This run uses the IHP SG13G2 PDK with a modified .lib file. The gates' delay, capacitance and power values were changed, so the results differ from those of the original IHP SG13G2. The other PDK files (.lef, .gds, wire RC) are unchanged.

--- src/rtl/serdes_pkg.sv ---
// rtl/serdes_pkg.sv - shared serializer state encodings and counter sizing
package serdes_pkg;

  typedef enum logic [1:0] {
    IDLE  = 2'd0,
    SHIFT = 2'd1,
    PAR   = 2'd2
  } ser_state_e;

  function automatic int cnt_width(input int width);
    return (width <= 2) ? 1 : $clog2(width);
  endfunction

endpackage

--- src/rtl/piso_tx_serializer_if.sv ---
// rtl/piso_tx_serializer_if.sv - load handshake and serial output bundle
interface piso_tx_serializer_if #(
  parameter int WIDTH = 8
) ();

  logic             load_valid;
  logic             load_ready;
  logic [WIDTH-1:0] load_data;
  logic             ser_d;
  logic             ser_en;
  logic             ser_last;
  logic             done;

  modport master (
    output load_valid, load_data,
    input  load_ready, ser_d, ser_en, ser_last, done
  );

  modport slave (
    input  load_valid, load_data,
    output load_ready, ser_d, ser_en, ser_last, done
  );

endinterface

--- src/rtl/shift_reg_piso.sv ---
// rtl/shift_reg_piso.sv - parallel-load, shift-left register with serial MSB out
module shift_reg_piso #(
  parameter int WIDTH = 8
) (
  input  logic             clk,
  input  logic             rst_n,
  input  logic             load,
  input  logic             shift,
  input  logic [WIDTH-1:0] din,
  output logic             msb
);

  logic [WIDTH-1:0] q;

  // load wins over shift so a gapless reload on the final bit takes effect
  always_ff @(posedge clk or negedge rst_n) begin
    if (!rst_n) begin
      q <= '0;
    end else if (load) begin
      q <= din;
    end else if (shift) begin
      q <= {q[WIDTH-2:0], 1'b0};
    end
  end

  assign msb = q[WIDTH-1];

endmodule

--- src/rtl/piso_tx_serializer.sv ---
// rtl/piso_tx_serializer.sv - MSB-first word serializer with optional even parity
module piso_tx_serializer
  import serdes_pkg::*;
#(
  parameter int WIDTH     = 8,
  parameter bit PARITY_EN = 1'b0
) (
  input logic                 clk,
  input logic                 rst_n,
  piso_tx_serializer_if.slave bus
);

  localparam int CW = cnt_width(WIDTH);

  ser_state_e       state_q, state_d;
  logic [CW-1:0]    cnt_q, cnt_d;
  logic             par_q, par_d;
  logic             ser_en_q, ser_last_q, done_q;
  logic             ser_last_d;
  logic             final_bit;
  logic             accept;
  logic             sr_load, sr_shift, sr_msb;
  logic [WIDTH-1:0] sr_din;

  // The shifter drains to zero by the end of every frame, so its MSB doubles
  // as ser_d in all states; the parity bit is loaded into it for PAR.
  shift_reg_piso #(.WIDTH(WIDTH)) u_sr (
    .clk   (clk),
    .rst_n (rst_n),
    .load  (sr_load),
    .shift (sr_shift),
    .din   (sr_din),
    .msb   (sr_msb)
  );

  assign final_bit      = (state_q == PAR) ||
                          ((state_q == SHIFT) && (cnt_q == '0) && !PARITY_EN);
  assign bus.load_ready = (state_q == IDLE) || final_bit;
  assign accept         = bus.load_valid && bus.load_ready;

  always_comb begin
    state_d  = state_q;
    cnt_d    = cnt_q;
    par_d    = par_q;
    sr_load  = 1'b0;
    sr_shift = 1'b0;
    sr_din   = bus.load_data;
    case (state_q)
      SHIFT: begin
        if (cnt_q != '0) begin
          cnt_d    = cnt_q - 1'b1;
          sr_shift = 1'b1;
        end else if (PARITY_EN) begin
          state_d = PAR;
          sr_load = 1'b1;
          sr_din  = {par_q, {(WIDTH-1){1'b0}}};
        end else begin
          state_d  = IDLE;
          sr_shift = 1'b1;
        end
      end
      PAR: begin
        state_d  = IDLE;
        sr_shift = 1'b1;
      end
      default: state_d = IDLE;
    endcase
    if (accept) begin
      state_d = SHIFT;
      cnt_d   = CW'(WIDTH - 1);
      par_d   = ^bus.load_data;
      sr_load = 1'b1;
      sr_din  = bus.load_data;
    end
    ser_last_d = (state_d == PAR) ||
                 ((state_d == SHIFT) && (cnt_d == '0) && !PARITY_EN);
  end

  always_ff @(posedge clk or negedge rst_n) begin
    if (!rst_n) begin
      state_q    <= IDLE;
      cnt_q      <= '0;
      par_q      <= 1'b0;
      ser_en_q   <= 1'b0;
      ser_last_q <= 1'b0;
      done_q     <= 1'b0;
    end else begin
      state_q    <= state_d;
      cnt_q      <= cnt_d;
      par_q      <= par_d;
      ser_en_q   <= (state_d != IDLE);
      ser_last_q <= ser_last_d;
      done_q     <= final_bit;
    end
  end

  assign bus.ser_d    = sr_msb;
  assign bus.ser_en   = ser_en_q;
  assign bus.ser_last = ser_last_q;
  assign bus.done     = done_q;

endmodule

--- src/flat_wrapper.sv ---
// flat-port wrapper written by rule: the top's interface ports become plain ports
module piso_tx_serializer_flat import serdes_pkg::*;
#(
  parameter int WIDTH     = 8,
  parameter bit PARITY_EN = 1'b0
)
  (clk, rst_n, bus_load_valid, bus_load_data, bus_load_ready, bus_ser_d, bus_ser_en, bus_ser_last, bus_done);
  piso_tx_serializer_if #(.WIDTH(WIDTH)) bus_i ();
  input logic clk;
  input logic rst_n;
  input wire logic [$bits(bus_i.load_valid)-1:0] bus_load_valid;
  input wire logic [$bits(bus_i.load_data)-1:0] bus_load_data;
  output wire logic [$bits(bus_i.load_ready)-1:0] bus_load_ready;
  output wire logic [$bits(bus_i.ser_d)-1:0] bus_ser_d;
  output wire logic [$bits(bus_i.ser_en)-1:0] bus_ser_en;
  output wire logic [$bits(bus_i.ser_last)-1:0] bus_ser_last;
  output wire logic [$bits(bus_i.done)-1:0] bus_done;
  assign bus_i.load_valid = bus_load_valid;
  assign bus_i.load_data = bus_load_data;
  assign bus_load_ready = bus_i.load_ready;
  assign bus_ser_d = bus_i.ser_d;
  assign bus_ser_en = bus_i.ser_en;
  assign bus_ser_last = bus_i.ser_last;
  assign bus_done = bus_i.done;
  piso_tx_serializer #(.WIDTH(WIDTH), .PARITY_EN(PARITY_EN)) u_core (.clk(clk), .rst_n(rst_n), .bus(bus_i));
endmodule
--- config.mk ---
export PLATFORM = ihp-sg13g2
export DESIGN_NAME = piso_tx_serializer_flat
export DESIGN_NICKNAME = d
export VERILOG_FILES = /design/src/rtl/serdes_pkg.sv /design/src/rtl/piso_tx_serializer_if.sv /design/src/rtl/shift_reg_piso.sv /design/src/rtl/piso_tx_serializer.sv /design/src/flat_wrapper.sv
export SDC_FILE = /design/constraint.sdc
export NUM_CORES = 1
export LEC_CHECK = 0
export BUFFER_PORTS_ARGS = -buffer_cell sg13g2_buf_1
export CORE_AREA = 20 20 83 86
export DETAILED_ROUTE_END_ITERATION = 10
export DIE_AREA = 0 0 103 106
export LIB_FILES = /design/modified/sg13g2_stdcell_typ_1p20V_25C.lib
export PLACE_DENSITY = 0.5
export SETUP_SLACK_MARGIN = 0.02
export SYNTH_ARGS = -nofsm -noshare
export SYNTH_HDL_FRONTEND = slang
export SYNTH_HIERARCHICAL = 1
export SYNTH_SLANG_ARGS = --single-unit
--- constraint.sdc ---
create_clock -name clk -period 1.4 [get_ports clk]
set_clock_uncertainty 0.05 [all_clocks]
set_input_delay 0.14 -clock clk [delete_from_list [all_inputs] [get_ports clk]]
set_output_delay 0.14 -clock clk [all_outputs]
set_load 0.1 [all_outputs]
--- ihp-sg13g2_excerpts/config.mk ---
# Excerpt of ihp-sg13g2/config.mk
# The design's config.mk overrides what is set with ?=.
export DONT_USE_CELLS += \
sg13g2_lgcp_1 \
sg13g2_sighold \
sg13g2_slgcp_1 \
sg13g2_dfrbp_2
export MIN_ROUTING_LAYER    ?= Metal2
export MAX_ROUTING_LAYER    ?= Metal5
--- ihp-sg13g2_excerpts/tech.lef ---
# Excerpt of ihp-sg13g2/lef/sg13g2_tech.lef
LAYER Metal1
  TYPE ROUTING ;
  DIRECTION HORIZONTAL ;
  PITCH 0.42 ;
  WIDTH 0.16 ;
END Metal1
LAYER Metal2
  TYPE ROUTING ;
  DIRECTION VERTICAL ;
  PITCH 0.48 ;
  WIDTH 0.20 ;
END Metal2
LAYER Metal3
  TYPE ROUTING ;
  DIRECTION HORIZONTAL ;
  PITCH 0.42 ;
  WIDTH 0.20 ;
END Metal3
LAYER Metal4
  TYPE ROUTING ;
  DIRECTION VERTICAL ;
  PITCH 0.48 ;
  WIDTH 0.20 ;
END Metal4
LAYER Metal5
  TYPE ROUTING ;
  DIRECTION HORIZONTAL ;
  PITCH 0.42 ;
  WIDTH 0.20 ;
END Metal5
# Excerpt of ihp-sg13g2/lef/sg13g2_stdcell.lef
SITE CoreSite
  CLASS CORE ;
  SIZE 0.48 BY 3.78 ;
END CoreSite
--- ihp-sg13g2_excerpts/setRC.tcl ---
# Excerpt of ihp-sg13g2/setRC.tcl
# kohm/um and pF/um, for estimates until the routed wires are extracted.
set_layer_rc -layer Metal2 -resistance 2.53519E-03 -capacitance 1.69121E-04
set_layer_rc -layer Metal3 -resistance 1.54329E-03 -capacitance 1.82832E-04
set_layer_rc -layer Metal4 -resistance 6.31424E-04 -capacitance 1.66454E-04
set_layer_rc -layer Metal5 -resistance 6.84051E-04 -capacitance 8.57431E-05
set_wire_rc -signal -resistance 2.07259E-03 -capacitance 1.73072E-04
set_wire_rc -clock -resistance 2.48603E-03 -capacitance 1.44812E-04
--- ihp-sg13g2_excerpts/modified/cells.lib ---
/* Modified .lib (not the original IHP SG13G2 values) */
/* Excerpt of the modified library that the flow read. Cells: for some kinds of gate, the type with
   the most instances after synthesis of run 1. Some cells of the worst setup path after synthesis
   of run 1 are included. Some of that path's arcs have their delay table, with only the index
   points near the path's slews and loads. Where several tables fit an arc's edges, the slowest sets
   its delay; tables that set no delay on this path are left out. The other tables are samples, cut
   to their first index points. Everything else is left out. */
/* /design/modified/sg13g2_stdcell_typ_1p20V_25C.lib (modified) */
library (sg13g2_stdcell_typ_1p20V_25C) {
  delay_model : table_lookup;
  capacitive_load_unit (1,pf);
  leakage_power_unit : "1pW";
  time_unit : "1ns";
  voltage_unit : "1V";
  nom_voltage : 1.2;
  power_lut_template (POWER_7x7ds1) {
    variable_1 : input_transition_time;
    variable_2 : total_output_net_capacitance;
  }
  lu_table_template (TIMING_DELAY_7x7ds1) {
    variable_1 : input_net_transition;
    variable_2 : total_output_net_capacitance;
  }
  power_lut_template (passive_POWER_7x1ds1) {
    variable_1 : input_transition_time;
  }
  cell (sg13g2_a22oi_1) {
    area : 10.8486;
    cell_leakage_power : 91.6509;
    pin (Y) {
      direction : "output";
      function : "!((A1*A2)+(B1*B2))";
      timing () {
        related_pin : "A1";
        timing_sense : negative_unate;
        timing_type : combinational;
        cell_rise (TIMING_DELAY_7x7ds1) {
          index_1 ("0.0186, 0.0966");
          index_2 ("0.001, 0.0234");
          values ( \
            "0.041638, 0.142873", \
            "0.0631616, 0.168519" \
          );
        }
      }
    }
    pin (A1) {
      direction : "input";
      capacitance : 0.00325879;
    }
    pin (A2) {
      direction : "input";
      capacitance : 0.00325047;
    }
    pin (B1) {
      direction : "input";
      capacitance : 0.00318976;
    }
    pin (B2) {
      direction : "input";
      capacitance : 0.00316616;
    }
  }
  cell (sg13g2_and2_1) {
    area : 9.072;
    cell_leakage_power : 151.371;
    pin (X) {
      direction : "output";
      function : "(A*B)";
      timing () {
        related_pin : "B";
        timing_sense : positive_unate;
        timing_type : combinational;
        cell_fall (TIMING_DELAY_7x7ds1) {
          index_1 ("0.174, 0.3294");
          index_2 ("0.001, 0.0234");
          values ( \
            "0.0833948, 0.124104", \
            "0.106406, 0.149515" \
          );
        }
      }
    }
    pin (A) {
      direction : "input";
      capacitance : 0.00284767;
    }
    pin (B) {
      direction : "input";
      capacitance : 0.00284045;
    }
  }
  cell (sg13g2_buf_16) {
    area : 45.36;
    cell_leakage_power : 845.088;
    pin (X) {
      direction : "output";
      function : "A";
      internal_power () {
        related_pin : "A";
        rise_power (POWER_7x7ds1) {
          index_1 ("0.0186, 0.0966");
          index_2 ("0.001, 0.3744");
          values ( \
            "0.132578, 0.147537", \
            "0.130493, 0.140876" \
          );
        }
      }
    }
    pin (A) {
      direction : "input";
      capacitance : 0.0177319;
    }
  }
  cell (sg13g2_buf_2) {
    area : 9.072;
    pin (X) {
      direction : "output";
      function : "A";
      timing () {
        related_pin : "A";
        timing_sense : positive_unate;
        timing_type : combinational;
        cell_fall (TIMING_DELAY_7x7ds1) {
          index_1 ("0.0186, 0.0966");
          index_2 ("0.001, 0.0468");
          values ( \
            "0.0512801, 0.102957", \
            "0.0817561, 0.134525" \
          );
        }
      }
    }
    pin (A) {
      direction : "input";
      capacitance : 0.00272403;
    }
  }
  cell (sg13g2_dfrbpq_1) {
    area : 48.9888;
    cell_leakage_power : 433.939;
    pin (Q) {
      direction : "output";
      function : "IQ";
      timing () {
        related_pin : "CLK";
        timing_sense : non_unate;
        timing_type : rising_edge;
        cell_rise (TIMING_DELAY_7x7ds1) {
          index_1 ("0.0186, 0.0966");
          index_2 ("0.108, 0.18");
          values ( \
            "0.351339, 0.504705", \
            "0.380586, 0.53405" \
          );
        }
      }
    }
    pin (CLK) {
      direction : "input";
      capacitance : 0.00337901;
      internal_power () {
        rise_power (passive_POWER_7x1ds1) {
          index_1 ("0.0186, 0.0966, 0.174");
          values ( \
            "0.0118201, 0.0114067, 0.011435" \
          );
        }
      }
    }
    pin (D) {
      direction : "input";
      capacitance : 0.00173194;
    }
    pin (RESET_B) {
      direction : "input";
      capacitance : 0.00620573;
    }
    ff (IQ,IQN) {
      clear : "RESET_B'";
      clocked_on : "CLK";
      next_state : "D";
    }
  }
  cell (sg13g2_inv_2) {
    area : 7.2576;
    cell_leakage_power : 75.5736;
    pin (Y) {
      direction : "output";
      function : "!(A)";
      timing () {
        related_pin : "A";
        timing_sense : negative_unate;
        timing_type : combinational;
        cell_rise (TIMING_DELAY_7x7ds1) {
          index_1 ("0.0186, 0.0966, 0.174");
          index_2 ("0.001, 0.0468");
          values ( \
            "0.0144843, 0.0682847", \
            "0.0272674, 0.10264", \
            "0.0334745, 0.129685" \
          );
        }
      }
    }
    pin (A) {
      direction : "input";
      capacitance : 0.00800158;
    }
  }
  cell (sg13g2_mux2_1) {
    area : 18.144;
    cell_leakage_power : 145.34;
    pin (X) {
      direction : "output";
      function : "(!S*A0)+(S*A1)";
      timing () {
        related_pin : "S";
        timing_sense : negative_unate;
        timing_type : combinational;
        when : "(A0 * !A1)";
        cell_rise (TIMING_DELAY_7x7ds1) {
          index_1 ("0.0186, 0.0966, 0.174");
          index_2 ("0.001, 0.0234, 0.039");
          values ( \
            "0.106317, 0.17002, 0.210208", \
            "0.136954, 0.200752, 0.240954", \
            "0.156007, 0.219782, 0.25991" \
          );
        }
      }
      internal_power () {
        related_pin : "S";
        rise_power (POWER_7x7ds1) {
          index_1 ("0.0186, 0.0966, 0.174");
          index_2 ("0.001, 0.0234");
          values ( \
            "0.010166, 0.0105923", \
            "0.0100637, 0.0104683", \
            "0.0100287, 0.0103541" \
          );
        }
      }
    }
    pin (A0) {
      direction : "input";
      capacitance : 0.00294738;
    }
    pin (A1) {
      direction : "input";
      capacitance : 0.00305769;
    }
    pin (S) {
      direction : "input";
      capacitance : 0.00535333;
    }
  }
  cell (sg13g2_nand2b_1) {
    area : 9.072;
    cell_leakage_power : 132.477;
    pin (Y) {
      direction : "output";
      function : "!(!A_N*B)";
    }
    pin (A_N) {
      direction : "input";
      capacitance : 0.00255609;
    }
    pin (B) {
      direction : "input";
      capacitance : 0.00344892;
    }
  }
  cell (sg13g2_nand2b_2) {
    area : 14.5152;
    pin (Y) {
      direction : "output";
      function : "!(!A_N*B)";
      timing () {
        related_pin : "B";
        timing_sense : negative_unate;
        timing_type : combinational;
        cell_fall (TIMING_DELAY_7x7ds1) {
          index_1 ("0.3294, 0.6408");
          index_2 ("0.078, 0.1296, 0.216");
          values ( \
            "0.200811, 0.271165, 0.380477", \
            "0.262791, 0.347328, 0.469992" \
          );
        }
      }
    }
    pin (A_N) {
      direction : "input";
      capacitance : 0.00250764;
    }
    pin (B) {
      direction : "input";
      capacitance : 0.00640185;
    }
  }
  cell (sg13g2_nor2_1) {
    area : 7.2576;
    cell_leakage_power : 72.9727;
    pin (Y) {
      direction : "output";
      function : "!(A+B)";
      timing () {
        related_pin : "A";
        timing_sense : negative_unate;
        timing_type : combinational;
        cell_rise (TIMING_DELAY_7x7ds1) {
          index_1 ("0.0186, 0.0966, 0.174");
          index_2 ("0.001, 0.0234, 0.039");
          values ( \
            "0.0339778, 0.140063, 0.212784", \
            "0.0531446, 0.165272, 0.238238", \
            "0.0635591, 0.187269, 0.261165" \
          );
        }
      }
    }
    pin (A) {
      direction : "input";
      capacitance : 0.00443939;
    }
    pin (B) {
      direction : "input";
      capacitance : 0.00426183;
    }
  }
  cell (sg13g2_o21ai_1) {
    area : 9.072;
    cell_leakage_power : 105.111;
    pin (Y) {
      direction : "output";
      function : "!((A1+A2)*B1)";
      timing () {
        related_pin : "A1";
        timing_sense : negative_unate;
        timing_type : combinational;
        cell_rise (TIMING_DELAY_7x7ds1) {
          index_1 ("0.0186, 0.0966, 0.174");
          index_2 ("0.001, 0.0234, 0.039");
          values ( \
            "0.0661731, 0.221391, 0.327674", \
            "0.0943948, 0.253472, 0.360035", \
            "0.112745, 0.280927, 0.387881" \
          );
        }
      }
    }
    pin (A1) {
      direction : "input";
      capacitance : 0.00340527;
    }
    pin (A2) {
      direction : "input";
      capacitance : 0.00337401;
    }
    pin (B1) {
      direction : "input";
      capacitance : 0.00324173;
    }
  }
  cell (sg13g2_xnor2_1) {
    area : 14.5152;
    cell_leakage_power : 132.442;
    pin (Y) {
      direction : "output";
      function : "!(A^B)";
      timing () {
        related_pin : "A";
        timing_sense : non_unate;
        timing_type : combinational;
        cell_rise (TIMING_DELAY_7x7ds1) {
          index_1 ("0.0186, 0.0966");
          index_2 ("0.001, 0.0234");
          values ( \
            "0.0407971, 0.139811", \
            "0.0614534, 0.163937" \
          );
        }
      }
    }
    pin (A) {
      direction : "input";
      capacitance : 0.00612775;
    }
    pin (B) {
      direction : "input";
      capacitance : 0.00554626;
    }
  }
}
The following results are with the modified .lib, not the original.
After elaboration in Yosys (flattened, before gate mapping):

Cells that the tools add are included.

* register bits after elaboration: 16
* bits in latches: 0
* memory bits (writable): 0
* bits in read-only memories: 0
* output and inout port bits: 5
* logic and storage cells: 34
* memories kept: 0

* $add $sub $neg: 1
* $mul: 0
* divide/modulo/power cells: 0
* order comparisons: 0
* equality and inequality tests: 4
* shifts and indexed selects: 0
* mux-type cells: 10
* bitwise gates (word level): 0
* reduce and logical (&&, ||, !) cells: 13

Operators by type and width (number)
* $mux W8: 2
* $mux W3: 3
* $logic_not A3 Y1: 2
* $mux W2: 3
* $eq A2 B1 Y1 const B: 2
* $eq A2 B2 Y1 const B: 2
* $reduce_bool A2 Y1: 2
* $logic_and A1 B1 Y1: 3
* $logic_or A1 B1 Y1: 3
* $reduce_bool A3 Y1: 1
* $sub A3 B1 Y3 const B: 1
* $logic_not A2 Y1: 1
* $mux W1: 2
* $reduce_or A2 Y1: 1

Logic depth before layout (Yosys ltp):

Gate-level depths: netlist of run 1.

* depth after elaboration: 9
* depth in mapped cells: 6

Modules after synthesis:

The synthesis of run 1 kept the hierarchy.

Modules (own cells, without submodules)
* shift_reg_piso: instances 1, cells each 27, area an instance 725.8 um2
* piso_tx_serializer: instances 1, cells each 26, area an instance 489.8 um2

Worst setup path before layout of run 1:

OpenSTA, ideal clock, no wires.

* kind: reg2reg
* from: register u_core.state_q[0]
* to: register u_core.u_sr.q[1]
* library setup time: 90 ps
* arrival time: 956 ps
* required time: 1260 ps
* setup slack: 304 ps
* stages on the path, launching flop included: 5
* path buffers: 1
* period minus slack after synthesis: 1096 ps
* path through: dfrbpq_1 nand2b_2 and2_1 buf_2 mux2_1

* word-level cells in the longest chain between the ends: 7
* elaborated cells between the ends (all ways): 12
* those cells by class: eq/ne (2); mux (3); reduce/logical (7)

Ends and longest elaborated chain
* start: declaration: line piso_tx_serializer.sv:15 `ser_state_e state_q, state_d;`
* start signal: assignment: line piso_tx_serializer.sv:88 `state_q <= state_d;`
* $eq A2 B1 Y1: line piso_tx_serializer.sv:37 `((state_q == SHIFT) && (cnt_q == '0) && !PARITY_EN);`
* $logic_and A1 B1 Y1: line piso_tx_serializer.sv:37
* $logic_or A1 B1 Y1: line piso_tx_serializer.sv:36 `assign final_bit = (state_q == PAR) ||`
* $logic_or A1 B1 Y1 (*): line piso_tx_serializer.sv:38 `assign bus.load_ready = (state_q == IDLE) || final_bit;`
* named net bus_load_ready: line flat_wrapper.sv:13 `output wire logic [$bits(bus_i.load_ready)-1:0] bus_load_ready;`
* $logic_and A1 B1 Y1 (*): line piso_tx_serializer.sv:39 `assign accept = bus.load_valid && bus.load_ready;`
* named net u_core.accept: line piso_tx_serializer.sv:21 `logic accept;`
* $mux W1 (*): line piso_tx_serializer.sv:68 `if (accept) begin`
* $mux W8 or $reduce_bool A2 Y1 (tied branches)
* end signal: assignment: line shift_reg_piso.sv:20 `q <= din;`
* end signal: assignment: line shift_reg_piso.sv:22 `q <= {q[WIDTH-2:0], 1'b0};`
* end: declaration: line shift_reg_piso.sv:13 `logic [WIDTH-1:0] q;`

Mark *: on every way through the listed nets, which the timed path passes. The rest lies on a longest branch.
A chain may end at the register's enable or synchronous reset.

Worst setup path in the final report of run 1:

* from: register u_core.cnt_q[0]
* to: output port bus_load_ready

* word-level cells in the longest chain between the ends: 4

Ends and longest elaborated chain
* start: declaration: line piso_tx_serializer.sv:16 `logic [CW-1:0] cnt_q, cnt_d;`
* start signal: assignment: line piso_tx_serializer.sv:89 `cnt_q <= cnt_d;`
* $logic_not A3 Y1: line piso_tx_serializer.sv:37
* $logic_and A1 B1 Y1: line piso_tx_serializer.sv:37
* $logic_or A1 B1 Y1: line piso_tx_serializer.sv:36
* $logic_or A1 B1 Y1: line piso_tx_serializer.sv:38
* end: declaration: line flat_wrapper.sv:13

No other way between the ends.

Use of the excerpt's cells after synthesis of run 1:

Instances and area
* dfrbpq_1: number 14, area 685.8 um2
* mux2_1: number 14, area 254.0 um2
* nand2b_1: number 3, area 27.2 um2
* nor2_1: number 3, area 21.8 um2
* a22oi_1: number 2, area 21.7 um2
* o21ai_1: number 2, area 18.1 um2
* buf_16: number 1, area 45.4 um2
* nand2b_2: number 1, area 14.5 um2
* xnor2_1: number 1, area 14.5 um2
* and2_1: number 1, area 9.1 um2
* buf_2: number 1, area 9.1 um2
* inv_2: number 1, area 7.3 um2
* types not in the excerpt (7): number 9, area 87.1 um2
* total: number 53, area 1215.6 um2

Cell delays on the worst setup path before layout of run 1:

OpenSTA, ideal clock, no wires.

* kind: reg2reg
* launch clock arrival: 0.0000 ns

Arcs
* dfrbpq_1: arc CLK to Q, edges rise to rise, input transition 0.0000 ns, fanout 7, load 0.1267 pF, cell delay 0.3843 ns
* nand2b_2: arc B to Y, edges rise to fall, input transition 0.3986 ns, fanout 3, load 0.1061 pF, cell delay 0.2546 ns
* and2_1: arc B to X, edges fall to fall, input transition 0.2154 ns, fanout 1, load 0.0027 pF, cell delay 0.0926 ns
* buf_2: arc A to X, edges fall to fall, input transition 0.0183 ns, fanout 9, load 0.0429 pF, cell delay 0.0984 ns
* mux2_1: arc S to X, edges fall to rise, input transition 0.0641 ns, fanout 1, load 0.0017 pF, cell delay 0.1262 ns

* arrival time: 0.9561 ns
* required time: 1.2599 ns
* setup slack: 0.3038 ns

The following results are with the modified .lib, not the original.
==> results of run 1 <==
==> flip-flops by register name (all words and copies together) (netlist names) <==
| signal | count |
|---|---|
| u_core/bus.done | 1 |
| u_core/bus.ser_last | 1 |
| u_core/state_q | 1 |
| u_core/cnt_q | 3 |
| u_core/u_sr/q | 8 |
==> cell usage in the layout (no fill, tap or decap), drive strengths merged <==
cell type,instances
a21oi,2
a22oi,2
and2,1
buf,22
dfrbpq,14
inv,2
mux2,14
nand2,1
nand2b,4
nor2,4
nor3,1
nor4,2
o21ai,2
xnor2,1
==> power breakdown <==
part           switching, mW  total [mW]  internal (mW)
clock                 0.0845       0.163         0.0788
sequential             0.112       0.954          0.843
combinational          0.392       0.709          0.317
total                  0.588        1.83           1.24
==> critical path: stages, from the launching register on <==
cell	delay [ns]
dfrbpq_1	0.21
nor3_2	0.09
nand2b_2	0.06
buf_1	0.29
==> worst max-delay path by stage <==
stage	from	endpoint	slack [ns]	depth (start not counted)
2_1_floorplan	u_core/state_q[0]	u_core/u_sr/q[1]	0.30	4
3_3_place_gp	u_core/cnt_q[0]	u_core/u_sr/q[4]	0.53	5
3_5_place_dp	u_core/cnt_q[0]	u_core/u_sr/q[7]	0.49	5
4_1_cts	u_core/cnt_q[0]	bus_load_ready	0.39	3
5_1_grt	u_core/cnt_q[0]	bus_load_ready	0.36	3
6_report	u_core/cnt_q[0]	bus_load_ready	0.42	3
==> layer usage <==
metal   global-route usage (%)  wire length [um]  up-vias
Metal4                       0                 0        0
Metal1                       -                 -      234
Metal2                    6.80              1050      175
Metal3                    3.88               792        0
Metal5                       0                 0        -
==> kinds of logic (layout without fill, tap and decap cells) <==
| family | after synthesis | after routing | share of synthesized area (%) |
|---|---|---|---|
| xor+xnor | 1 | 1 | 1.19 |
| flops | 14 | 14 | 56.4 |
| compound gates | 6 | 6 | 4.77 |
| mux | 14 | 14 | 20.9 |
| simple gates | 13 | 13 | 10.6 |
| buf+inv | 5 | 24 | 6.12 |
==> layout make-up <==
class / count / share of cell area, %
timing repair buffer: 19 / 10.5
inverter: 2 / 0.963
clock buffer: 3 / 2.06
sequential: 14 / 52.0
multi-input combinational: 34 / 34.5
==> flow_summary.yaml, run 1 <==
grt:
  grt_antenna_before_repair: 0
  first_global_vias: 445
  grt_max_degree: 9
  track_usage_pct: 2.56
  grt_pass1_wl_um: 2990
  overflow: 0
route:
  drc: 0
  viasPerCell: 5.68
  wl_per_cell_um: 25.6
  drt_first_pass_iters: 3
  dr_total_vias: 409
  postRouteWirelength_um: 1840
  postRouteAntennaNets: 0
  first_iter_violations: 13
final_layout:
  final_cells: 72
  layout-drive-gt1-share_pct: 9.72
  areaGrowthSynthToFinish_pct: 8.51
  fin_nets: 85
  fin_util_pct: 35.0
  fin_area_sq_um: 1320
  multi_input_area_sq_um: 455
  fillers: 256
  diodes: 0
  seq_area_sq_um: 686
die:
  dieArea_sq_um: 10900
  num_tap_cells: 0
  die_w_um: 103
  fp-row-count: 16
  die_h_um: 106
  start_util_pct: 32.2
  core_sq_um: 3770
  ios: 16
timing:
  setup_viol: 0
  tns_ns: 0
  holdWs_ns: 0.0603
  relSlewSlack_pct: 85.7
  fin_crit_ns: 0.985
  tightest_slew_ns: 0.359
  drv_fanout: 0
  fmax_mhz: 1020
  hold_violations: 0
  post-route-period-util_pct: 70.3
  final_max_slew_viol_count: 0
  setup_slack_ns: 0.415
  rsz0062_at_grt: "false"
clock_network:
  cts_buffers: 3
  root_buffer: "buf_2"
  htreeDepth: 1
  insertion_delay_ns: 0.15
  cts_tree: "built"
  clk_pin_slew_worst_paths_ns: 0.07
  cts_buffer_depth: 2
  post-cts-setup-buffers: 0
  cts_hold_buf: 0
  cts.sinks: 14
  ctsResizeCount: 0
synth:
  synth_nets: 64
  synth-main-ff-cell: "dfrbpq_1"
  netlist_top_cells_count: "14 x dfrbpq_1, 14 x mux2_1, 3 x nand2b_1, 3 x nor2_1"
  synth_area_sq_um: 1220
  ys_seq_elements: 14
  syn_area_per_cell_sq_um: 22.9
  synth_cell_types: 19
  synth_top_cell_by_area: "dfrbpq_1"
  syn_inst: 53
  synth_area_leaders: "dfrbpq_1 56%, mux2_1 21%, buf_16 3.7%"
  seq_area_frac_synth_pct: 56.4
  synth_top_cell_area_share_pct: 56.4
  ys_warn_count: 5
critical_path:
  r2r_end: "u_core/u_sr/q[7]"
  rrSetupSlack_ns: 0.49
  cp.arrival_ns: 0.79
  reg2reg_depth: 5
  path_max_fanout: 7
  crit_required_ns: 1.21
  crit_type: "flip-flop to output port"
  start_kind: "flip-flop"
  critPathCaptureType: "output port"
  timing.rr.start: "u_core/cnt_q[0]"
power_and_ir_drop:
  p_leak_nw: 119
  ir_drop_v: 0.00298
  power_mw: 1.83
  power_density_nw_per_um2: 1390
placement:
  place_hpwl_um: 1490
  port_buffers: 15
  dp_slack_ns: 0.493
  dpl.cell_count: 69
  placed_cell_area_sq_um: 1290
  place_congestion: 0.475
min_path:
  min_path_cells: 3
  min-delay-start: "bus_load_data[0]"
  hold_path_end: "u_core/u_sr/q[0]"
  hp-class: "input port to flip-flop"
status:
  status: "completed"
run:
  cap_violations: 0
Note: power is estimated with default switching activity, not from simulation.
==> inputs of run 2 (changes only) <==
PLACE_DENSITY = 0.52   (was 0.5)
clock period = 0.9 ns   (was 1.4 ns; I/O delays follow)
The following results are with the modified .lib, not the original.
==> run 2 against run 1 <==
  * Global-route usage hardly changed
  * Count of clock-buffer cells in the layout is 1 higher
  * Sequential cell count unchanged
  * Total power grew 65%
  * Register-to-register slack worse by 0.34 ns
  * Hold slack worse by 0.049 ns
  * Combinational power up 85%
  * Clock power is 69% higher
  * First-iteration DRC count up 85%
  * Final area grew 4.7%
  * Sequential share of layout area decreased by 2.2 points
  * Non-clock buffer count rose by 3
==> flow_summary.yaml, run 2 (synthesis results as in run 1) <==
status:
  status: "completed"
critical_path:
  critPathSlowestCell: "dfrbpq_2"
  slowest_delay_ns: 0.20
  path_max_fanout: 7
  crit_type: "flip-flop to output port"
  path_cells: "buf_1, buf_2"
  cp.arrival_ns: 0.67
  critPathCaptureType: "output port"
  reg2reg_depth: 6
  start_kind: "flip-flop"
  crit_required_ns: 0.76
final_layout:
  layout_common_cells: "17 x buf_1, 14 x mux2_1, 13 x dfrbpq_1"
  fillers: 245
  layout-drive-gt1-share_pct: 18.4
  reg_top3: "u_core/u_sr/q x8, u_core/cnt_q x3"
  final_common_cell: "buf_1"
  final_cells: 76
  regMostFlops: "u_core/u_sr/q"
  fin_area_sq_um: 1380
  areaGrowthSynthToFinish_pct: 13.6
  largest_reg_flops: 8
  fin_nets: 88
  diodes: 0
timing:
  fin_crit_ns: 0.812
  relSlewSlack_pct: 91.8
  final_max_slew_viol_count: 0
  setup_viol: 0
  rsz0062_at_grt: "false"
  hold_violations: 0
  post-route-period-util_pct: 90.2
  tightest_slew_ns: 0.204
  holdWs_ns: 0.0118
  fmax_mhz: 1230
  drv_fanout: 0
  tns_ns: 0
clock_network:
  root_buffer: "buf_2"
  cts_buffer_depth: 2
  htreeDepth: 1
  cts_hold_buf: 0
  cts_tree: "built"
  cts_buffers: 3
  insertion_delay_ns: 0.15
  post-cts-setup-buffers: 0
  ctsResizeCount: 0
  clk_pin_slew_worst_paths_ns: 0.08
  cts.sinks: 14
die:
  num_tap_cells: 0
  die_w_um: 103
  dieArea_sq_um: 10900
  die_h_um: 106
  fp-row-count: 16
  start_util_pct: 32.2
  core_sq_um: 3770
  ios: 16
power_and_ir_drop:
  power_mw: 3.01
  power_density_nw_per_um2: 2180
  p_leak_nw: 118
  ir_drop_v: 0.00768
route:
  dr_total_vias: 436
  drc: 0
  drt_first_pass_iters: 2
  postRouteAntennaNets: 0
  dr_wl_metal4_um: 13
  postRouteWirelength_um: 1930
  wl_per_cell_um: 25.3
  drt-metal2-wl_um: 1110
  metal3_length_um: 805
  viasPerCell: 5.74
  first_iter_violations: 24
grt:
  grt_pass1_wl_um: 3050
  first_global_vias: 468
  overflow: 0
  grt_max_degree: 9
  grt_antenna_before_repair: 0
  track_usage_pct: 2.61
run:
  cap_violations: 0
min_path:
  min_path_cells: 3
  hp-class: "input port to flip-flop"
placement:
  place_congestion: 0.474
  dpl.cell_count: 72
  port_buffers: 15
  placed_cell_area_sq_um: 1350
  place_hpwl_um: 1530
run 2: cell types whose count changed in the layout (fill, tap and decap cells not counted):
cell | previous run | this run
buf_4 | 0 | 1
buf_1 | 19 | 17
buf_8 | 0 | 1
dfrbpq_1 | 14 | 13
dfrbpq_2 | 0 | 1
buf_2 | 3 | 7
run 2: final cells by class:
| class | instances | area [sq um] | area share (%) |
|---|---|---|---|
| sequential | 14 | 688 | 49.8 |
| multi-input combinational | 34 | 455 | 33.0 |
| timing repair buffer | 22 | 191 | 13.8 |
| clock buffer | 4 | 34.5 | 2.50 |
| inverter | 2 | 12.7 | 0.920 |
run 2: worst paths after layout:
check	startpoint	end	slack, ns
max	u_core/state_q[0]	bus_ser_en	0.09
min	bus_load_data[0]	u_core/u_sr/q[0]	0.01
max reg2reg	u_core/cnt_q[0]	u_core/u_sr/q[0]	0.15
min reg2reg	u_core/u_sr/q[0]	u_core/u_sr/q[0]	0.20
max in group asynchronous	rst_n	u_core/bus.done	0.51
min in group asynchronous	rst_n	u_core/u_sr/q[2]	0.18
run 2: worst max-delay path, delay by kind of cell (launching register included):
family	cells	cell delay [ns]
buffers and inverters	2	0.33
flip-flops	1	0.20
run 2: through the flow:
step                util (%)  setup WS [ns]
floorplan                  -         0.0149
global placement        35.7          0.168
detailed placement      35.7          0.137
CTS                     36.6         0.0759
global route            36.6         0.0439
finish                  36.6         0.0883
run 2: routing by layer:
layer   global-route usage, %  share of wire (%)  vias to the layer above
Metal3                   3.72                 42                        3
Metal1                      -                  -                      241
Metal2                   7.26                 57                      192
Metal4                      0               0.67                        0
Metal5                      0                  0                        -
run 2: report_power, final:
part / switching [mW] / internal, mW
clock: 0.131 / 0.145
combinational: 0.699 / 0.613
sequential: 0.109 / 1.31
